--- src/rtl/entropy_pkg.sv ---
// entropy_pkg: shared defaults and extractor state type for the QRNG entropy front-end.
package entropy_pkg;
    localparam int DEF_WORD_W     = 64;
    localparam int DEF_RCT_CUTOFF = 32;
    localparam int DEF_CNT_W      = 16;
    localparam int RUN_W          = 8;
    typedef enum logic {VN_EMPTY, VN_HALF} vn_state_t;
endpackage

--- src/rtl/entropy_rct.sv ---
// entropy_rct: repetition-count health test on a raw bit stream with a sticky fail flag.
module entropy_rct
    import entropy_pkg::*;
#(
    parameter int RCT_CUTOFF = DEF_RCT_CUTOFF
) (
    input  logic clk,
    input  logic reset,
    input  logic raw_bit,
    input  logic raw_valid,
    output logic fail,
    output logic fail_next
);
    logic [RUN_W-1:0] run_q, run_d;
    logic             last_q, last_d;
    logic             fail_q, fail_d;

    always_comb begin
        run_d  = run_q;
        last_d = last_q;
        fail_d = fail_q;
        if (raw_valid) begin
            run_d  = raw_bit != last_q ? RUN_W'(1) :
                     run_q == RUN_W'(RCT_CUTOFF) ? run_q : run_q + 1'b1;
            last_d = raw_bit;
            fail_d = fail_q | (run_d == RUN_W'(RCT_CUTOFF));
        end
    end

    always_ff @(posedge clk or posedge reset) begin
        if (reset) begin
            run_q  <= RUN_W'(1);
            last_q <= 1'b0;
            fail_q <= 1'b0;
        end else begin
            run_q  <= run_d;
            last_q <= last_d;
            fail_q <= fail_d;
        end
    end

    assign fail      = fail_q;
    assign fail_next = fail_d;
endmodule

--- src/rtl/entropy_collector.sv ---
// entropy_collector: RCT-checked von Neumann debiasing of raw QRNG bits, packed into
// words on a valid/ready output with a saturating dropped-word counter.
module entropy_collector
    import entropy_pkg::*;
#(
    parameter int WORD_W     = DEF_WORD_W,
    parameter int RCT_CUTOFF = DEF_RCT_CUTOFF,
    parameter int CNT_W      = DEF_CNT_W
) (
    input  logic              clk,
    input  logic              reset,
    input  logic              enable,
    input  logic              raw_bit,
    input  logic              raw_valid,
    output logic [WORD_W-1:0] entropy_data,
    output logic              out_valid,
    input  logic              out_ready,
    output logic              rct_fail,
    output logic [CNT_W-1:0]  drop_count
);
    localparam int CW = $clog2(WORD_W);

    vn_state_t         vn_q, vn_d;
    logic              first_q, first_d;
    logic [CW-1:0]     cnt_q, cnt_d;
    logic [WORD_W-1:0] shreg_q, shreg_d;
    logic [WORD_W-1:0] data_q, data_d;
    logic              valid_q, valid_d;
    logic [CNT_W-1:0]  drop_q, drop_d;
    logic              fail_next, upd, emit, done, buf_free, load;
    logic [WORD_W-1:0] word;

    entropy_rct #(.RCT_CUTOFF(RCT_CUTOFF)) u_rct (
        .clk       (clk),
        .reset     (reset),
        .raw_bit   (raw_bit),
        .raw_valid (raw_valid),
        .fail      (rct_fail),
        .fail_next (fail_next)
    );

    // fail_next blocks the failing edge itself, so a failure beats a same-cycle word completion.
    always_comb begin
        upd      = enable && raw_valid && !fail_next;
        emit     = upd && vn_q == VN_HALF && raw_bit != first_q;
        word     = {shreg_q[WORD_W-2:0], first_q};
        done     = emit && cnt_q == CW'(WORD_W - 1);
        buf_free = !valid_q || out_ready;
        load     = done && buf_free;
        vn_d     = vn_q;
        if (!enable)
            vn_d = VN_EMPTY;
        else if (upd)
            vn_d = vn_q == VN_EMPTY ? VN_HALF : VN_EMPTY;
        first_d = upd && vn_q == VN_EMPTY ? raw_bit : first_q;
        cnt_d   = !enable || done ? '0 : emit ? cnt_q + 1'b1 : cnt_q;
        shreg_d = emit ? word : shreg_q;
        data_d  = load ? word : data_q;
        valid_d = fail_next ? 1'b0 : load ? 1'b1 : valid_q && !out_ready;
        drop_d  = done && !buf_free && drop_q != '1 ? drop_q + 1'b1 : drop_q;
    end

    always_ff @(posedge clk or posedge reset) begin
        if (reset) begin
            vn_q    <= VN_EMPTY;
            first_q <= 1'b0;
            cnt_q   <= '0;
            shreg_q <= '0;
            data_q  <= '0;
            valid_q <= 1'b0;
            drop_q  <= '0;
        end else begin
            vn_q    <= vn_d;
            first_q <= first_d;
            cnt_q   <= cnt_d;
            shreg_q <= shreg_d;
            data_q  <= data_d;
            valid_q <= valid_d;
            drop_q  <= drop_d;
        end
    end

    assign entropy_data = data_q;
    assign out_valid    = valid_q;
    assign drop_count   = drop_q;
endmodule

--- config.mk ---
export PLATFORM = asap7
export DESIGN_NAME = entropy_collector
export DESIGN_NICKNAME = d
export VERILOG_FILES = /design/src/rtl/entropy_pkg.sv /design/src/rtl/entropy_rct.sv /design/src/rtl/entropy_collector.sv
export SDC_FILE = /design/constraint.sdc
export NUM_CORES = 1
export LEC_CHECK = 0
export ABC_AREA = 1
export BUFFER_PORTS_ARGS = -buffer_cell BUFx4_ASAP7_75t_R
export CAP_MARGIN = 5
export CORE_ASPECT_RATIO = 1.25
export CORE_MARGIN = 2
export CORE_UTILIZATION = 60
export CORNER = BC
export DETAILED_ROUTE_END_ITERATION = 16
export PLACE_DENSITY = 0.82
export SETUP_SLACK_MARGIN = 15.0
export SLEW_MARGIN = 20
export SYNTH_ARGS = -nofsm -noshare
export SYNTH_HDL_FRONTEND = slang
export SYNTH_SLANG_ARGS = --single-unit
--- constraint.sdc ---
# times in ps, capacitances in fF
create_clock -name clk -period 1200 [get_ports clk]
set_input_delay 0 -clock clk [delete_from_list [all_inputs] [get_ports clk]]
set_output_delay 0 -clock clk [all_outputs]
set_load 1 [all_outputs]
=== After elaboration in Yosys (flattened, before gate mapping) ===
Cells that the tools add are included.

* Equal/unequal tests: 7
* Add/subtract/negate cells: 3
* Bitwise logic cells: 2
* Muxes and demuxes: 10
* Reductions and logical operators: 18

{| class="wikitable"
|+ Operators with widths
! cell !! number
|-
| adder 16 x 1 -> 16 bit, second input constant || 1
|-
| == test 8 x 6 -> 1 bit, second input constant || 2
|-
| 2-to-1 mux 8 bit || 2
|-
| != test 16 bit, second input constant || 1
|-
| 2-to-1 mux 6 bit || 2
|-
| logical AND 1 bit || 10
|-
| adder 8 x 1 -> 8 bit, second input constant || 1
|-
| adder 6 x 1 -> 6 bit, second input constant || 1
|-
| == test 6 bit, second input constant || 1
|-
| 2-to-1 mux 1 bit || 6
|-
| zero test 1 bit || 5
|-
| logical OR 1 bit || 2
|-
| != test 1 bit || 2
|-
| != test 2 x 1 -> 1 bit, second input constant || 1
|-
| nonzero test 2 bit || 1
|-
| inverter 1 bit || 1
|-
| bitwise OR 1 bit || 1
|}

* Output and inout bits: 82
* Logic and storage cells: 50
* Flip-flop bits (word level): 162

=== Depth between registers and ports, before layout ===
Gate-level depths: netlist (run 1).

* Depth in word-level cells: 14
* Depth in mapped cells: 15
* Gate-level depth less buffers: 12

=== Modules after synthesis ===
A second synthesis (run 1) with hierarchy kept.

* Cells, all modules: 807
* Area, all modules: 116.902 µm²

{| class="wikitable"
|+ Modules (own cells, without submodules)
! module !! seq. area each (µm²) !! area an instance (µm²) !! cells each !! instances
|-
| entropy_collector || 57.620 || 106.492 || 728 || 1
|-
| entropy_rct || 3.791 || 10.410 || 79 || 1
|}

=== Least setup slack after synthesis (run 1) ===
OpenSTA, ideal clock, no wires.

* Path kind: register -> register
* From: register u_rct.run_q[2]
* To: register drop_q[7] (netlist: drop_count[7])
* Buffers on the path: 1
* Arrival: 261.7 ps
* Stages on the path, launching flop included: 13
* Slack: 923.1 ps
* Path through: DFFASRHQNx1 NOR2x1 AND2x2 AOI21x1 NAND2x1 NOR2x1 NAND2x1 OAI21x1 NOR3x2 NAND2x1 BUFx3 OAI21x1 OAI21x1

* Cells in the longest elaborated chain, start to end: 13

{| class="wikitable"
|+ Ends and longest elaborated chain
! element !! line !! text
|-
| from (decl) || entropy_rct.sv:14 || <nowiki>logic [RUN_W-1:0] run_q, run_d;</nowiki>
|-
| from (signal assigned) || entropy_rct.sv:36 || <nowiki>run_q <= run_d;</nowiki>
|-
| adder 8 x 1 -> 8 bit / == test 8 x 6 -> 1 bit (equally long branches) || entropy_rct.sv:24 || <nowiki>run_q == RUN_W'(RCT_CUTOFF) ? run_q : run_q + 1'b1;</nowiki>
|-
| 2-to-1 mux 8 bit * || entropy_rct.sv:24 ||
|-
| 2-to-1 mux 8 bit * || entropy_rct.sv:23 || <nowiki>run_d = raw_bit != last_q ? RUN_W'(1) :</nowiki>
|-
| == test 8 x 6 -> 1 bit * || entropy_rct.sv:26 || <nowiki>fail_d = fail_q | (run_d == RUN_W'(RCT_CUTOFF));</nowiki>
|-
| bitwise OR 1 bit * || entropy_rct.sv:26 ||
|-
| 2-to-1 mux 1 bit * || entropy_rct.sv:22 || <nowiki>if (raw_valid) begin</nowiki>
|-
| net fail_next || entropy_collector.sv:30 || <nowiki>logic fail_next, upd, emit, done, buf_free, load;</nowiki>
|-
| zero test 1 bit * || entropy_collector.sv:44 || <nowiki>upd = enable && raw_valid && !fail_next;</nowiki>
|-
| logical AND 1 bit * || entropy_collector.sv:44 ||
|-
| logical AND 1 bit * (2 in a row) || entropy_collector.sv:45 || <nowiki>emit = upd && vn_q == VN_HALF && raw_bit != first_q;</nowiki>
|-
| logical AND 1 bit * || entropy_collector.sv:47 || <nowiki>done = emit && cnt_q == CW'(WORD_W - 1);</nowiki>
|-
| logical AND 1 bit * (2 in a row) || entropy_collector.sv:60 || <nowiki>drop_d = done && !buf_free && drop_q != '1 ? drop_q + 1'b1 : drop_q;</nowiki>
|-
| to (signal assigned) || entropy_collector.sv:79 || <nowiki>drop_q <= drop_d;</nowiki>
|-
| to (decl) || entropy_collector.sv:29 || <nowiki>logic [CNT_W-1:0] drop_q, drop_d;</nowiki>
|}

Mark *: on every way through the listed nets, which the timed path passes. The rest lies on a longest branch.
A chain may end at the register's enable or synchronous reset.

=== Final worst setup path (run 1) ===
* From: register u_rct.run_q[1]
* To: register data_q[16] (netlist: entropy_data[16])

* Cells in the longest elaborated chain, start to end: 12

{| class="wikitable"
|+ Ends and longest elaborated chain
! element !! line !! text
|-
| adder 8 x 1 -> 8 bit / == test 8 x 6 -> 1 bit (equally long branches) || entropy_rct.sv:24 ||
|-
| 2-to-1 mux 8 bit * || entropy_rct.sv:24 ||
|-
| 2-to-1 mux 8 bit * || entropy_rct.sv:23 ||
|-
| == test 8 x 6 -> 1 bit * || entropy_rct.sv:26 ||
|-
| bitwise OR 1 bit * || entropy_rct.sv:26 ||
|-
| 2-to-1 mux 1 bit * || entropy_rct.sv:22 ||
|-
| net fail_next || entropy_collector.sv:30 ||
|-
| zero test 1 bit * || entropy_collector.sv:44 ||
|-
| logical AND 1 bit * || entropy_collector.sv:44 ||
|-
| logical AND 1 bit * (2 in a row) || entropy_collector.sv:45 ||
|-
| logical AND 1 bit * || entropy_collector.sv:47 ||
|-
| logical AND 1 bit * || entropy_collector.sv:49 || <nowiki>load = done && buf_free;</nowiki>
|-
| to (signal assigned) || entropy_collector.sv:77 || <nowiki>data_q <= data_d;</nowiki>
|-
| to (decl) || entropy_collector.sv:27 || <nowiki>logic [WORD_W-1:0] data_q, data_d;</nowiki>
|}

Marks and branches as above.

==> results of run 1 <==
-- synthesized netlist by cell type, drive strengths merged --
| cell type | instances |
|---|---|
| AND2 | 6 |
| AND3 | 6 |
| AO21 | 76 |
| AOI21 | 73 |
| BUF | 41 |
| DFFASRHQN | 162 |
| INV | 173 |
| NAND2 | 32 |
| NAND3 | 4 |
| NOR2 | 221 |
| NOR3 | 2 |
| OA21 | 1 |
| OAI21 | 39 |
| OR2 | 1 |
| OR4 | 1 |
| OR5 | 1 |
| TIEHI | 1 |
| XNOR2 | 1 |
| XOR2 | 20 |
-- power breakdown --
part / leakage [nW] / switching [mW] / total (mW) / internal, mW
logic: 52.7 / 0.0154 / 0.0220 / 0.00659
registers: 18.2 / 0.00182 / 0.140 / 0.138
clock network: 4.57 / 0.0878 / 0.181 / 0.0931
total: 75.5 / 0.105 / 0.343 / 0.238
-- per-stage QoR --
| step | utilization [%] | instance area (µm²) | std cells | power [mW] |
|---|---|---|---|---|
| 6_report | 72.9 | 145 | 1241 | 0.343 |
| 5_1_grt | 72.9 | 145 | 1241 | 0.351 |
| 4_1_cts | 72.9 | 145 | 1241 | 0.344 |
| 3_5_place_dp | 69.3 | 138 | 1191 | 0.164 |
| 3_3_place_gp | 69.0 | 137 | 1189 | 0.163 |
| 2_1_floorplan | - | 129 | 1022 | 0.162 |
-- area by class of cell --
type / instances / area share (%)
clock buffers: 18 / 2.49
clock inverters: 14 / 1.56
inverters: 173 / 5.27
multi-input cells: 484 / 33.2
flip-flops and latches: 162 / 42.4
well taps: 116 / 2.34
tie cells: 162 / 4.89
repair buffers: 112 / 7.82
-- per-layer routing --
metal  vias up  GRT usage [%]  routed length [µm]
M7           -              0                   0
M6           0              0                   0
M5           0           1.83                  40
M4          61           2.36                 192
M3         377           15.7                1010
M2        3997           15.8                 681
M1        2923              -                   -
-- registers in the layout, indices dropped and copies added (netlist names) --
name,cells
entropy_data,64
first_q,1
out_valid,1
drop_count,16
u_rct.last_q,1
u_rct.run_q,8
vn_q,1
u_rct.fail,1
shreg_q,63
cnt_q,6
-- cell families (layout without fill, tap and decap cells) --
logic type	count (synthesis)	after routing	share of synthesized area [%]
AOI/OAI and AO/OA	189	189	16.3
xor gates and xnor gates	21	21	2.77
buffers and inverters	214	317	10.0
DFF	162	162	50.4
other	1	162	0.0359
and+or+nand+nor	274	274	20.5
-- tightest hold or removal path, stage by stage --
cell	delay [ps]
BUFx2	10
BUFx4	16
BUFx2	15
INVx1	9
NOR2x1	18
OAI21x1	8
-- what timing repair did --
item                                   CTS  global route
resized for setup                        0             0
hold buffers                            18             0
endpoints found under the hold margin   82             0
-- how the worst max path moves through the flow --
stage,startpoint,to,depth (start not counted)
2_1_floorplan,reset,u_rct.run_q[0]$_DFFE_PP1P_,1
3_3_place_gp,u_rct.run_q[2]$_DFFE_PP0P_,entropy_data[21]$_DFFE_PP0P_,13
3_5_place_dp,u_rct.run_q[1]$_DFFE_PP0P_,entropy_data[16]$_DFFE_PP0P_,13
4_1_cts,u_rct.run_q[1]$_DFFE_PP0P_,entropy_data[21]$_DFFE_PP0P_,13
5_1_grt,u_rct.run_q[1]$_DFFE_PP0P_,entropy_data[23]$_DFFE_PP0P_,13
6_report,u_rct.run_q[1]$_DFFE_PP0P_,entropy_data[16]$_DFFE_PP0P_,13
==> impl_table.tex, run 1 <==
\begin{tabular}{lr}
\hline
Metric & Value \\
\hline
\multicolumn{2}{l}{\textbf{Routing}} \\
Average routed wire per standard cell & 1.55 µm \\
Final wirelength & 1920 µm \\
Length of the first detailed-routing pass in iterations & 4 \\
Antenna-violating nets left & 0 \\
Total number of vias & between 7,000 and 8,000 \\
Detailed router's first-iteration violation count & about 210 \\
Via/cell ratio & 5.93 \\
Remaining DRCs & 0 \\
\multicolumn{2}{l}{\textbf{Placed design}} \\
Port bufs & just under 90 \\
Final weighted congestion in routability-driven placement & 0.531 \\
Detailed placer's ending HPWL & $\sim$1400 µm \\
Worst Setup Slack post-DPL & 735 ps \\
\multicolumn{2}{l}{\textbf{Outcome}} \\
Status & completed \\
\multicolumn{2}{l}{\textbf{Power}} \\
Worst vdd ir & 1.05 mV \\
Ratio of total power to cell area & 2370 nW/µm² \\
Leakage dissipation & around 75 nW \\
\multicolumn{2}{l}{\textbf{Worst hold path}} \\
Cell count of the worst hold path & 6 \\
WHS Endpoint & cnt\_q[1]\$\_DFFE\_PP0P\_ \\
Type of the worst min-delay path & input pin to flip-flop \\
Worst hold start & enable \\
\multicolumn{2}{l}{\textbf{Setup path}} \\
Reg2Reg Capture Point & entropy\_data[16]\$\_DFFE\_PP0P\_ \\
Slowest-stage cell, CP & NAND3x2 \\
Critical path endpoint category & flip-flop \\
Cell repeated most along the worst path & NOR2x1 \\
Kind of cell adding the most delay to the critical path & simple AND/OR/NAND/NOR gates \\
Critical path data required time & 1247 ps \\
Highest cell delay on the worst timing path & 82 ps \\
Minimum setup slack among reg-to-reg paths & 743 ps \\
Crit path cell chain & NOR2x2 > NAND2x1 > OAI21x1 > NOR2x1 > NOR2x1 > NAND2x1 > OAI21x1 > NOR3x2 > BUFx6f > NAND3x2 > BUFx3 > NOR2x1 > NOR2x1 \\
Number of cells on the worst reg-to-reg path & 13 \\
Worst flop-to-flop path startpoint & u\_rct.run\_q[1]\$\_DFFE\_PP0P\_ \\
Startpoint-to-endpoint class of the critical path & flip-flop to flip-flop \\
Max FO, Critical Path & between 100 and 150 \\
Data arrival time of the critical path & between 500 and 600 ps \\
Crit path buf inv count & 2 \\
Startpoint type of the worst setup path & flip-flop \\
\multicolumn{2}{l}{\textbf{STA}} \\
Relative slew slack & 23.4\% \\
Post-route fraction of the period consumed by the critical path & between 30\% and 40\% \\
Max-slew violation count & 0 \\
Setup violation total in the final timing report & 0 \\
Transition time at the pin with the least slew margin & 245 ps \\
Hold violation total from the final report & 0 \\
Highest clock rate & 2190 MHz \\
Post-route setup TNS & 0 ps \\
RSZ-0062 raised after global routing & no \\
Setup Skew & 4.04 ps \\
PnR worst setup slack & 743 ps \\
Hold Worst Slack & about 2.3 ps \\
Final period demand of the worst path & 457 ps \\
\multicolumn{2}{l}{\textbf{Clocking}} \\
Num CTS Buffers & 17 \\
CTS tree & built \\
Maximum clock path buffer count & 2 \\
Post-CTS setup buffers & 0 \\
Clock Sinks & around 160 \\
CTS H-tree lvls & 4 \\
Later-pin clock latency in the skew report & 62 ps \\
Post-CTS clock slew at the launch and capture registers of the worst setup and hold paths & about 13 ps \\
Root Buffer Master & BUFx4 \\
\multicolumn{2}{l}{\textbf{Final layout}} \\
Share of layout cells above drive strength 1 & 16.1\% \\
Area taken by multi-input logic gates & about 48 µm² \\
Count of antenna diodes in the layout & 0 \\
Sequential Area & 61.4 µm² \\
Number of nets in the final layout & 1,118 \\
Most common cell after layout, fill and taps aside & NOR2x1 \\
Area added between synthesis and finish & 18.9\% \\
Number of fillers in the final layout & $\sim$1,000 \\
Leading cell types in the layout, fill and taps excluded & NOR2x1, INVx1, DFFASRHQNx1, TIEHIx1, BUFx4 \\
\multicolumn{2}{l}{\textbf{Global routing}} \\
First-pass GRT wire length & $\sim$3300 µm \\
Maximum number of pins on one net before global-route repair & 133 \\
Vias in the first global route & between 6,000 and 7,000 \\
Total global-route track usage & 7.32\% \\
Total grt overflow & 0 \\
\multicolumn{2}{l}{\textbf{Floorplan}} \\
Core Footprint & 199 µm² \\
Die Width & 16.7 µm \\
Initial standard-cell utilization of the core & 61.3\% \\
DIE HEIGHT & between 15 and 20 µm \\
\# rows & 58 \\
Area of the die & 334 µm² \\
Total I/O pin count & between 80 and 90 \\
\multicolumn{2}{l}{\textbf{Synth}} \\
Share of the synthesized area in the top cell type & between 50 and 60\% \\
Average cell area after synthesis & 0.141 µm² \\
Part of the Yosys area used for sequential elements & 50.4\% \\
Cell area after synthesis & approximately 120 µm² \\
Synthesized instance count & 861 \\
Area contributors post-synth & DFFASRHQNx1, NOR2x1, AOI21x1 \\
Number of warnings issued by yosys & 1 \\
Number of distinct library cells after synthesis & 28 \\
Flip-flop and latch count after synthesis & approximately 160 \\
Yosys top cell by area & DFFASRHQNx1 \\
\multicolumn{2}{l}{\textbf{Run}} \\
Number of maximum-capacitance violations & 0 \\
\hline
\end{tabular}
(Power assumes the default switching activity.)
==> run 2: changes to the inputs <==
- clock period: 1200 -> 445 ps (I/O delays scaled with it)
==> impl_table.tex, run 2 (synthesis results as in run 1) <==
\begin{tabular}{lr}
\hline
Metric & Value \\
\hline
\multicolumn{2}{l}{\textbf{Outcome}} \\
Status & completed \\
\multicolumn{2}{l}{\textbf{Routing}} \\
Detailed router's first-iteration violation count & approximately 200 \\
Via/cell ratio & 5.90 \\
Antenna-violating nets left & 0 \\
Final wirelength & 1920 µm \\
Average routed wire per standard cell & 1.55 µm \\
Total number of vias & between 7,000 and 8,000 \\
Remaining DRCs & 0 \\
Length of the first detailed-routing pass in iterations & 4 \\
\multicolumn{2}{l}{\textbf{Setup path}} \\
Startpoint type of the worst setup path & flip-flop \\
Critical path endpoint category & flip-flop \\
Worst setup path startpoint & u\_rct.run\_q[4]\$\_DFFE\_PP0P\_ \\
Critical path data required time & 500 ps \\
Data arrival time of the critical path & 416 ps \\
Reg2Reg Capture Point & shreg\_q[36]\$\_DFFE\_PP0P\_ \\
Number of cells on the worst reg-to-reg path & 11 \\
Startpoint-to-endpoint class of the critical path & flip-flop to flip-flop \\
Worst flop-to-flop path startpoint & u\_rct.run\_q[4]\$\_DFFE\_PP0P\_ \\
Minimum setup slack among reg-to-reg paths & approximately 84 ps \\
Max FO, Critical Path & 130 \\
\multicolumn{2}{l}{\textbf{Placed design}} \\
Placed Instances & 1,194 \\
Final weighted congestion in routability-driven placement & between 0.5 and 0.6 \\
Worst Setup Slack post-DPL & about 88 ps \\
Port bufs & 87 \\
Detailed placer's ending HPWL & 1350 µm \\
Area post-placement & 138 µm² \\
\multicolumn{2}{l}{\textbf{Worst hold path}} \\
Worst hold start & enable \\
WHS Endpoint & cnt\_q[1]\$\_DFFE\_PP0P\_ \\
Type of the worst min-delay path & input pin to flip-flop \\
Cell count of the worst hold path & 6 \\
\multicolumn{2}{l}{\textbf{Final layout}} \\
Leading cell types in the layout, fill and taps excluded & NOR2x1, INVx1, DFFASRHQNx1, TIEHIx1, BUFx4 \\
Share of layout cells above drive strength 1 & roughly 16\% \\
Max reg flops & 64 \\
Sequential Area & 61.4 µm² \\
Area added between synthesis and finish & 18.6\% \\
Number of nets in the final layout & $\sim$1,100 \\
Post-layout utilization of the core & $\sim$73\% \\
Area taken by multi-input logic gates & 48.1 µm² \\
Post-layout instance count excluding filler cells & between 1,000 and 1,500 \\
Non-Filler Cell Area, Final & 144 µm² \\
Count of antenna diodes in the layout & 0 \\
Number of fillers in the final layout & $\sim$990 \\
Most common cell after layout, fill and taps aside & NOR2x1 \\
\multicolumn{2}{l}{\textbf{Clocking}} \\
Num CTS Buffers & 17 \\
CTS H-tree lvls & 4 \\
Later-pin clock latency in the skew report & 64 ps \\
Post-CTS clock slew at the launch and capture registers of the worst setup and hold paths & 12 ps \\
Clock Sinks & 162 \\
Maximum clock path buffer count & 2 \\
CTS tree & built \\
Root Buffer Master & BUFx4 \\
\multicolumn{2}{l}{\textbf{Global routing}} \\
Routing layer with the top usage in global route & M2 \\
GR M3 Demand/Resource & 15.3\% \\
M4 global-route usage & under 10\% \\
First-pass GRT wire length & 3300 µm \\
Maximum number of pins on one net before global-route repair & 131 \\
GR M2 Demand/Resource & 16.5\% \\
Total grt overflow & 0 \\
Vias in the first global route & approximately 6,900 \\
Total global-route track usage & under 10\% \\
\multicolumn{2}{l}{\textbf{STA}} \\
Max-slew violation count & 0 \\
Setup Skew & 5.15 ps \\
Final period demand of the worst path & 361 ps \\
Relative slew slack & 20.2\% \\
Post-route setup TNS & 0 ps \\
Hold violation total from the final report & 0 \\
RSZ-0062 raised after global routing & no \\
PnR worst setup slack & 84.1 ps \\
Post-route fraction of the period consumed by the critical path & 81.1\% \\
Hold Worst Slack & 2.06 ps \\
Highest clock rate & 2770 MHz \\
Transition time at the pin with the least slew margin & 256 ps \\
Setup violation total in the final timing report & 0 \\
\multicolumn{2}{l}{\textbf{Floorplan}} \\
Die Width & 16.7 µm \\
\# rows & 58 \\
Total I/O pin count & $\sim$90 \\
Area of the die & 334 µm² \\
Initial standard-cell utilization of the core & between 60 and 70\% \\
DIE HEIGHT & around 20 µm \\
Core Footprint & 199 µm² \\
\multicolumn{2}{l}{\textbf{Power}} \\
Post-layout total power & 0.943 mW \\
Ratio of total power to cell area & 6530 nW/µm² \\
Leakage dissipation & $\sim$76 nW \\
Worst vdd ir & between 3 and 4 mV \\
\multicolumn{2}{l}{\textbf{Run}} \\
Number of maximum-capacitance violations & 0 \\
\hline
\end{tabular}
run 2: cell type report:
class,instances,share of cell area [%]
Multi-Input combinational cell,484,33.3
Sequential cell,162,42.5
Tap cell,116,2.34
Tie cell,162,4.91
Clock buffer,24,3.30
Clock inverter,6,0.343
Inverter,173,5.29
Timing Repair Buffer,115,7.99
run 2: what timing repair did:
item / in CTS / in global routing
endpoints found under the hold margin: 102 / 40
resized for setup: 0 / 0
hold buffers: 15 / 2
setup buffers: 0 / 0
endpoints found under the setup margin: 0 / 0
run 2: worst max path at each step:
stage	depth (start not counted)	slack (ps)	to
floorplan	1	25	u_rct.run_q[0]$_DFFE_PP1P_
global placement	12	98	cnt_q[1]$_DFFE_PP0P_
detailed placement	12	88	cnt_q[1]$_DFFE_PP0P_
CTS	12	84	cnt_q[2]$_DFFE_PP0P_
global route	12	79	cnt_q[1]$_DFFE_PP0P_
finish	11	84	shreg_q[36]$_DFFE_PP0P_
run 2: critical path, cell delays in order, from the launching register on:
cell and delay [ps]:
DFFASRHQNx1 60, NOR2x1 27, NAND2x1 25, NOR2x1 12, AOI21x1 13, AOI21x1 9, NAND2x1 10, OAI21x1 21
NOR3x2 20, BUFx6f 39, NOR2x1 21, AO21x1 21
run 2: per-layer routing:
layer / wire, µm / vias to the layer above
M1: - / 2927
M2: 702 / 4015
M3: 1010 / 333
M4: 177 / 57
M5: 35 / 0
M6: 0 / 0
M7: 0 / -
run 2: report_power, final:
group | switching, mW | internal, mW | leakage (nW)
logic | 0.0413 | 0.0165 | 53.4
clock network | 0.203 | 0.305 | 4.86
registers | 0.00492 | 0.373 | 18.2
total | 0.249 | 0.694 | 76.4
==> run 3: changes to the inputs <==
- CORE_UTILIZATION: 60 -> 54
- PLACE_DENSITY: 0.82 -> 0.78
- clock period: 445 -> 320 ps (I/O delays scaled with it)
==> impl_table.tex, run 3 (synthesis results as in run 1) <==
\begin{tabular}{lr}
\hline
Metric & Value \\
\hline
\multicolumn{2}{l}{\textbf{Routing}} \\
Total number of vias & approximately 7,600 \\
Antenna-violating nets left & 0 \\
Via/cell ratio & 5.97 \\
Detailed router's first-iteration violation count & 197 \\
Average routed wire per standard cell & 1.59 µm \\
Remaining DRCs & 0 \\
Final wirelength & $\sim$2000 µm \\
Routed length on M4 & 189 µm \\
Length of the first detailed-routing pass in iterations & 4 \\
DRT M2 WL & 755 µm \\
WL M3 & 1040 µm \\
\multicolumn{2}{l}{\textbf{Global routing}} \\
Vias in the first global route & 6,984 \\
Total grt overflow & 0 \\
GR M3 Demand/Resource & 14.1\% \\
Routing layer with the top usage in global route & M2 \\
Total global-route track usage & 7.01\% \\
Maximum number of pins on one net before global-route repair & 69 \\
First-pass GRT wire length & 3400 µm \\
M4 global-route usage & 2.63\% \\
GR M2 Demand/Resource & $\sim$16\% \\
\multicolumn{2}{l}{\textbf{Setup path}} \\
Worst flop-to-flop path startpoint & u\_rct.run\_q[1]\$\_DFFE\_PP0P\_ \\
Crit path buf inv count & 2 \\
Max FO, Critical Path & 50 \\
Data arrival time of the critical path & 345 ps \\
Cell repeated most along the worst path & NOR2x1 \\
Startpoint type of the worst setup path & flip-flop \\
Critical path data required time & 367 ps \\
Crit path cell chain & NOR2x2 > AND2x2 > AOI21x1 > NOR2x1 > NOR2x1 > NAND2x1 > OAI21x1 > NOR3x2 > BUFx6f > BUFx10 > NOR2x1 > AO21x1 \\
Kind of cell adding the most delay to the critical path & simple AND/OR/NAND/NOR gates \\
Startpoint-to-endpoint class of the critical path & flip-flop to flip-flop \\
Highest cell delay on the worst timing path & 54 ps \\
Critical path endpoint category & flip-flop \\
Slowest-stage cell, CP & DFFASRHQNx1 \\
Worst setup path startpoint & u\_rct.run\_q[1]\$\_DFFE\_PP0P\_ \\
\multicolumn{2}{l}{\textbf{Clocking}} \\
Post-CTS clock slew at the launch and capture registers of the worst setup and hold paths & $\sim$13 ps \\
CTS tree & built \\
Clock Sinks & 162 \\
Num CTS Buffers & 17 \\
CTS H-tree lvls & 4 \\
Root Buffer Master & BUFx4 \\
Maximum clock path buffer count & 2 \\
Later-pin clock latency in the skew report & 63 ps \\
\multicolumn{2}{l}{\textbf{Placed design}} \\
Port bufs & slightly below 90 \\
Final weighted congestion in routability-driven placement & 0.540 \\
Detailed placer's ending HPWL & 1440 µm \\
\multicolumn{2}{l}{\textbf{Power}} \\
Worst vdd ir & 4.26 mV \\
Post-layout total power & 1.29 mW \\
Leakage dissipation & 78.9 nW \\
Ratio of total power to cell area & around 8800 nW/µm² \\
\multicolumn{2}{l}{\textbf{Outcome}} \\
Status & completed \\
\multicolumn{2}{l}{\textbf{Final layout}} \\
Most common cell after layout, fill and taps aside & NOR2x1 \\
Number of nets in the final layout & 1,139 \\
Area added between synthesis and finish & 20.3\% \\
Number of fillers in the final layout & around 1,200 \\
Share of layout cells above drive strength 1 & between 10\% and 20\% \\
Count of antenna diodes in the layout & 0 \\
Leading cell types in the layout, fill and taps excluded & NOR2x1, INVx1, DFFASRHQNx1, TIEHIx1, BUFx4 \\
Max reg flops & 64 \\
\multicolumn{2}{l}{\textbf{Floorplan}} \\
Area of the die & between 300 and 400 µm² \\
Die Width & 17.4 µm \\
Total I/O pin count & 88 \\
Initial standard-cell utilization of the core & 55.4\% \\
\# rows & slightly above 60 \\
DIE HEIGHT & 20.8 µm \\
Core Footprint & 220 µm² \\
\multicolumn{2}{l}{\textbf{STA}} \\
Post-route setup TNS & 0 ps \\
Final period demand of the worst path & between 200 and 300 ps \\
Post-route fraction of the period consumed by the critical path & 93.1\% \\
Hold violation total from the final report & 0 \\
Setup violation total in the final timing report & 0 \\
Max-slew violation count & 0 \\
RSZ-0062 raised after global routing & yes \\
Setup Skew & 4.47 ps \\
Relative slew slack & a little over two fifths \\
Transition time at the pin with the least slew margin & roughly 180 ps \\
Highest clock rate & 3360 MHz \\
\multicolumn{2}{l}{\textbf{Worst hold path}} \\
Worst hold start & enable \\
Type of the worst min-delay path & input pin to flip-flop \\
\multicolumn{2}{l}{\textbf{Run}} \\
Number of maximum-capacitance violations & 0 \\
\hline
\end{tabular}
==> run 3: cell types whose count changed in the layout (fill, tap and decap cells not counted), moves of 2 or more <==
| cell | change |
|---|---|
| BUFx3 | +14 |
| BUFx6f | +2 |
| INVx4 | +4 |
| BUFx8 | -4 |
| NAND2x1 | -2 |
| NAND2x2 | +2 |
| INVx5 | +3 |
==> run 3: power breakdown <==
group / switching [mW] / internal, mW
Clock: 0.317 / 0.363
Combinational: 0.0633 / 0.0272
Sequential: 0.00423 / 0.518
Total: 0.385 / 0.908
==> run 3: what timing repair did <==
| action | 4_1_cts | 5_1_grt |
|---|---|---|
| endpoints found under the setup margin | 22 | 113 |
| resized for setup | 1 | 6 |
| endpoints found under the hold margin | 82 | 1 |
| setup buffers | 2 | 8 |
| hold buffers | 16 | 1 |
| pin swaps | 1 | 1 |
==> run 3: path summary, 6_finish.rpt <==
| check | cells after the start | end | slack, ps |
|---|---|---|---|
| setup / recovery | 12 | shreg_q[13]$_DFFE_PP0P_ | 22 |
| hold reg to reg | 1 | drop_count[15]$_DFFE_PP0P_ | 39 |
| max in group asynchronous | 6 | shreg_q[42]$_DFFE_PP0P_ | 219 |
| min in group asynchronous | 5 | shreg_q[33]$_DFFE_PP0P_ | 9 |
| hold / removal | 6 | cnt_q[1]$_DFFE_PP0P_ | 2 |
| setup reg to reg | 12 | shreg_q[13]$_DFFE_PP0P_ | 22 |
==> run 3: area by class of cell <==
| cell class | count | area, µm² | area share, % |
|---|---|---|---|
| multi-input cells | 484 | 48.2 | 32.9 |
| flip-flops and latches | 162 | 61.4 | 41.9 |
| clock buffers | 19 | 3.83 | 2.62 |
| repair buffers | 133 | 13.3 | 9.10 |
| well taps | 122 | 3.56 | 2.43 |
| inverters | 173 | 7.64 | 5.21 |
| tie cells | 162 | 7.09 | 4.84 |
| clock inverters | 13 | 1.40 | 0.955 |
==> run 3: layer usage <==
layer	vias to the layer above	share of wire, %
M7	-	0
M6	0	0
M5	0	1.8
M4	58	9.3
M3	339	51
M2	4210	37
M1	2965	-
==> run 3: metrics by stage <==
| step | utilization (%) | setup slack (ps) | hold slack, ps | instance area (µm²) | std cells |
|---|---|---|---|---|---|
| floorplan | - | 43.1 | 2.30 | 129 | 1022 |
| global placement | 63.2 | 17.7 | 22.8 | 139 | 1209 |
| detailed placement | 63.2 | 12.1 | 23.0 | 139 | 1209 |
| CTS | 66.2 | 16.6 | 0.441 | 145 | 1259 |
| global route | 66.7 | 12.7 | 0.841 | 147 | 1268 |
| finish | 66.7 | 22.2 | 1.63 | 147 | 1268 |
==> run 3: worst reg2reg max path: stages (launching register included) <==
cell and delay, ps:
DFFASRHQNx1 54, NOR2x2 23, AND2x2 24, AOI21x1 10, NOR2x1 11, NOR2x1 10, NAND2x1 8, OAI21x1 25
NOR3x2 27, BUFx6f 21, BUFx10 21, NOR2x1 33, AO21x1 14
